**config.mk**
```make
export PLATFORM = ihp-sg13g2
export DESIGN_NAME = otf_conv_ctrl
export DESIGN_NICKNAME = d
export VERILOG_FILES = /design/src/rtl/otf_conv_ctrl.sv
export SDC_FILE = /design/constraint.sdc
export NUM_CORES = 1
export LEC_CHECK = 0
export ABC_AREA = 1
export ABC_CLOCK_PERIOD_IN_PS = 1200
export BUFFER_PORTS_ARGS = -buffer_cell sg13g2_buf_2
export CAP_MARGIN = 20
export CORE_UTILIZATION = 32
export DETAILED_ROUTE_END_ITERATION = 16
export GPL_ROUTABILITY_DRIVEN = 0
export GPL_TIMING_DRIVEN = 1
export PLACE_DENSITY = 0.59
export RECOVER_POWER = 100
export SYNTH_ARGS = -nofsm -noshare
export SYNTH_HDL_FRONTEND = slang
export SYNTH_SLANG_ARGS = --single-unit
```
**constraint.sdc**
```tcl
create_clock -name clk -period 1.2 [get_ports clk]
set_clock_uncertainty 0.05 [all_clocks]
set_input_delay 0.24 -clock clk [delete_from_list [all_inputs] [get_ports clk]]
set_output_delay 0.24 -clock clk [all_outputs]
set_load 0.02 [all_outputs]
```
**src/rtl/otf_conv_ctrl.sv**
```systemverilog
// Radix-2 on-the-fly conversion sequencer: folds signed digits (MSB first) into Q/Qm.
// Optional OTF_ERRCHK_EN flags the illegal digit code 2'b10 and ends the conversion early.
module otf_conv_ctrl #(
    parameter int WIDTH = 16
) (
    input  logic             clk,
    input  logic             rst_n,
    input  logic             start,
    input  logic             dig_valid,
    input  logic [1:0]       dig,
    output logic             dig_ready,
    output logic             res_valid,
    input  logic             res_ready,
    output logic [WIDTH-1:0] res,
    output logic             busy,
    output logic             err
);
    localparam int CW = (WIDTH > 1) ? $clog2(WIDTH) : 1;

    typedef enum logic [1:0] {IDLE, RUN, DONE} state_t;

    state_t           state_reg, state_next;
    logic [WIDTH-1:0] q_reg, q_next;
    logic [WIDTH-1:0] qm_reg, qm_next;
    logic [CW-1:0]    cnt_reg, cnt_next;
    logic             accept;
    logic             dig_pos, dig_neg;

    assign dig_ready = (state_reg == RUN);
    assign busy      = (state_reg == RUN);
    assign res_valid = (state_reg == DONE);
    assign res       = q_reg;
    assign accept    = dig_valid && dig_ready;
    // Any code other than +1/-1 (including 2'b10) acts as digit 0 on the datapath.
    assign dig_pos   = (dig == 2'b01);
    assign dig_neg   = (dig == 2'b11);

`ifdef OTF_ERRCHK_EN
    logic err_reg, err_next;
    assign err = err_reg;
`else
    assign err = 1'b0;
`endif

    always_ff @(posedge clk or negedge rst_n) begin
        if (!rst_n) begin
            state_reg <= IDLE;
            q_reg     <= '0;
            qm_reg    <= '1;
            cnt_reg   <= '0;
`ifdef OTF_ERRCHK_EN
            err_reg   <= 1'b0;
`endif
        end else begin
            state_reg <= state_next;
            q_reg     <= q_next;
            qm_reg    <= qm_next;
            cnt_reg   <= cnt_next;
`ifdef OTF_ERRCHK_EN
            err_reg   <= err_next;
`endif
        end
    end

    always_comb begin
        state_next = state_reg;
        q_next     = q_reg;
        qm_next    = qm_reg;
        cnt_next   = cnt_reg;
`ifdef OTF_ERRCHK_EN
        err_next   = err_reg;
`endif
        case (state_reg)
            IDLE, DONE: begin
                // start outranks res_ready in DONE: the pending result is dropped.
                if (start) begin
                    state_next = RUN;
                    q_next     = '0;
                    qm_next    = '1;
                    cnt_next   = '0;
`ifdef OTF_ERRCHK_EN
                    err_next   = 1'b0;
`endif
                end else if (state_reg == DONE && res_ready) begin
                    state_next = IDLE;
                end
            end
            RUN: begin
                if (accept) begin
`ifdef OTF_ERRCHK_EN
                    if (dig == 2'b10) begin
                        err_next   = 1'b1;
                        state_next = DONE;
                    end else
`endif
                    begin
                        if (dig_pos) begin
                            q_next  = {q_reg[WIDTH-2:0], 1'b1};
                            qm_next = {q_reg[WIDTH-2:0], 1'b0};
                        end else if (dig_neg) begin
                            q_next  = {qm_reg[WIDTH-2:0], 1'b1};
                            qm_next = {qm_reg[WIDTH-2:0], 1'b0};
                        end else begin
                            q_next  = {q_reg[WIDTH-2:0], 1'b0};
                            qm_next = {qm_reg[WIDTH-2:0], 1'b1};
                        end
                        cnt_next = cnt_reg + 1'b1;
                        if (cnt_reg == CW'(WIDTH - 1))
                            state_next = DONE;
                    end
                end
            end
            default: state_next = IDLE;
        endcase
    end
endmodule

```
# After elaboration in Yosys (flattened, before gate mapping)
# Cells that the tools add are included.
# totals
out_inout_bits	20
input_bits	7
wordCells	39
regBits	37
# op_classes
reduce_logical	7
addsub	1
muxes	18
n_eq_ne	9
# ops
cell	count
$mux W16	4
$mux W15	3
$pmux W16 S2	1
$pmux W15 S2	1
$mux W2	4
$mux W4	2
$pmux W4 S2	1
$reduce_and A3 Y1	2
$add A4 B1 Y4 const B	1
$eq A2 B1 Y1 const B	2
$eq A2 B2 Y1 const B	2
$eq A4 B4 Y1 const B	1
$ne A2 B1 Y1 const B	2
$pmux W2 S2	1
$ne A3 B3 Y1 const B	1
$logic_and A1 B1 Y1	2
$logic_not A2 Y1	1
$ne A2 B2 Y1 const B	1
$reduce_bool A2 Y1	1
$reduce_or A2 Y1	1
$mux W1	1

# Depth between registers and ports, before layout
# depth
depth_word	5
mapped_depth	9
mapped_depth_nobuf	8

# Worst setup path before layout
# No wires, ideal clock.
# synth_path
path_type	register -> register
startpoint	register state_reg[0]
endpoint	register qm_reg[12]
setup_ps	117
n_path_buf	2
arrival_ps	848
synth_period_minus_slack_ps	1015
setup_slack_ps	185
stages_incl_launch_ff	9
required_time_ps	1033
path_cell_list	dfrbpq_1 > inv_4 > nor2_2 > nand2_2 > nand2_2 > buf_8 > buf_16 > nand3_1 > nand2_1
# synth_via
elab_chain_len	4
elab_cells_between_ends	10
classes_between	eq/ne: 4; mux: 1; reduce/logical: 5
# synth_rtl
item	line	text
start: declaration	22	state_t state_reg, state_next;
start signal: assignment	55	state_reg <= state_next;
$eq A2 B1 Y1 (*)	n/a	
named net busy	15	output logic busy,
$logic_and A1 B1 Y1	33	assign accept = dig_valid && dig_ready;
$ne A2 B1 Y1 (no source line)	n/a	
$reduce_and A3 Y1 (no source line)	n/a	
end signal: assignment	57	qm_reg <= qm_next;
end: declaration	24	logic [WIDTH-1:0] qm_reg, qm_next;
# The timed path passes the listed nets; every way through them passes the cells marked *.
# A chain may end at the register's enable or synchronous reset.

# Final worst setup path
# layout_path
startpoint	register state_reg[0]
endpoint	output port busy
# layout_via
elab_chain_len	1
# layout_rtl
item	line	text
$eq A2 B1 Y1	30	assign busy = (state_reg == RUN);
end: declaration	15	
# Every way passes these cells.

==> out/metrics.cfg <==
[timing]
fin_ws_ns = 0.0976
setup-tns-final_ns = 0
worst_pin_slew_ns = 0.229
rsz0062_at_grt = false
fin_crit_ns = 1.10
max_freq_mhz = 907
setup-violations-final = 0
drv_fanout = 0
fin_crit_sh_pct = 91.9
max_slew_margin_pct = 90.9
final_hold_viol_count = 0
drv_slew = 0

[grt]
grt_max_degree = 9
antenna_found_initial = 0
grt_pass1_wl_um = 10600
grt_overflow = 0
first_global_vias = 1688
grt_util_all_layers_pct = 4.80

[routing]
wire_per_inst_um = 21.2
viasPerCell = 5.56
drt.antenna.violating_nets = 0
remaining_drc_errors = 0
drtPass1Iterations = 4
vias = 1678
drtIter0Drc = 82
finalWirelength_um = 6410

[pwr]
totalPowerFinal_mw = 4.87
pwr_density_cell_nw_per_um2 = 1220
irDropWorstVdd_uv = 8560
p_leak_nw = 441

[place]
pre_cts_ws_ns = 0.129
placed_area_um2 = 3900
hpwl_um = 5120
io_buffers = 25

[synthesis]
ys_ff_latch = 37
syn_area_um2 = 3670
synthDistinctLibCells = 22
yosysSeqAreaShare_pct = 49.4
yosysWarningCount = 1
synthesis.nets = 255
syn_area_per_cell_um2 = 14.8
ys.flop_type = dfrbpq_1
synthesis.instances = 248

[min_path]
holdCritPathClass = in -> reg

[clock_network]
htree_levels = 3
clk_pin_slew_worst_paths_ns = 0.04
cts_hold_buffers = 0
worstSkewPairLatency_ns = 0.23
numCtsBuffers = 9
clock_sinks = 37
cts_buffer_depth = 2
root_buffer = buf_4
cts_tree = built

[finish]
final_util_pct = 36.8
area_delta_synth_final_pct = 8.89
largest_reg_flops = 16
antennaDiodeCount = 0
final_area_um2 = 4000
layout.cells.most_common = nand2_1
fin_nets = 308
fillers = 726
final_cell_mix = 71 x nand2_1, 41 x buf_1, 37 x dfrbpq_1, 31 x nand3_1, 29 x inv_1
drive_above_1_share_pct = 12.9

[critical_path]
critPathLaunchType = flip-flop
endpoint_kind = output port
cp.required_ns = 0.91
startpoint = state_reg[0]$_DFFE_PN0P_
r2r.worst_path.cells = 8
critPathCapture = busy
r2r_start = state_reg[0]$_DFFE_PN0P_
worstSetupPathType = reg -> out
r2r_end = qm_reg[10]$_DFFE_PN1P_
cp_max_fo = 7
arrival_ns = 0.81
reg2reg_slack_ns = 0.13

[die]
die_w_um = 142
core_um2 = 10900
rows = 27
nWellTaps = 0
start_util_pct = 33.8
num_io_pins = 27
die_h_um = 142
dieArea_um2 = 20200

[outcome]
status = finished, final reports clean

[flow_run]
cap_viol_max_count = 0

==> final cells by class <==
| class | instances | area [um^2] | area share [%] |
|---|---|---|---|
| tie | 1 | 7.26 | 0.181 |
| sequential | 37 | 1810 | 45.3 |
| clock buffer | 9 | 131 | 3.27 |
| inverter | 30 | 185 | 4.63 |
| multi-input combinational | 167 | 1400 | 35.0 |
| clock inverter | 3 | 16.3 | 0.408 |
| timing repair buffer | 55 | 446 | 11.2 |
==> what timing repair did <==
action,in CTS,in global routing
setup endpoints to repair,0,2
gates resized for setup,0,1
setup buffers,0,0
==> worst min path at each step <==
stage / start / endpoint / slack, ns / depth (start not counted)
floorplan: cnt_reg[3]$_DFFE_PN0P_ / cnt_reg[3]$_DFFE_PN0P_ / 0.22 / 2
global placement: cnt_reg[3]$_DFFE_PN0P_ / cnt_reg[3]$_DFFE_PN0P_ / 0.23 / 2
detailed placement: qm_reg[14]$_DFFE_PN1P_ / qm_reg[14]$_DFFE_PN1P_ / 0.23 / 2
CTS: dig[0] / res[0]$_DFFE_PN0P_ / 0.17 / 3
global route: start / state_reg[0]$_DFFE_PN0P_ / 0.16 / 3
finish: dig_valid / cnt_reg[0]$_DFFE_PN0P_ / 0.18 / 3
==> cell families after synthesis <==
kind of cell / share of synthesized area, %
AOI/OAI and AO/OA: 8.69
buffers and inverters: 11.9
DFF: 49.4
other: 0.198
and+or+nand+nor: 29.8
==> per-stage QoR <==
step / cells / hold slack, ns
finish: 302 / 0.175
global route: 302 / 0.164
CTS: 302 / 0.168
detailed placement: 290 / 0.234
global placement: 290 / 0.227
floorplan: 248 / 0.216
==> worst max-delay path, cell delays in order (launching register included) <==
cell,delay (ns)
dfrbpq_1,0.25
inv_4,0.04
nor2_2,0.06
buf_2,0.12
buf_2,0.12
==> power breakdown <==
group / internal (mW) / switching, mW
registers: 2.48 / 0.276
clock network: 0.282 / 0.280
logic: 0.582 / 0.970
total: 3.35 / 1.53
==> synth_stat cells, types with 3 or more instances <==
cell       n  area share (%)
nor2_1     6             1.2
buf_1      5            0.99
a21oi_1   17             4.2
nand2_1   67              13
nand2b_1  11             2.7
buf_16     3             3.7
nor2_2     3            0.89
dfrbpq_1  37              49
nand2_2   12             3.6
inv_1     26             3.9
o21ai_1   17             4.2
nand3_1   31             7.7
==> metal layers <==
| layer | routed length [um] | vias to the layer above | track usage, % |
|---|---|---|---|
| Metal5 | 0 | - | 0 |
| Metal4 | 136 | 0 | 0 |
| Metal3 | 2710 | 22 | 7.45 |
| Metal2 | 3570 | 741 | 12.3 |
| Metal1 | - | 915 | - |
Note: power is estimated with default switching activity, not from simulation.
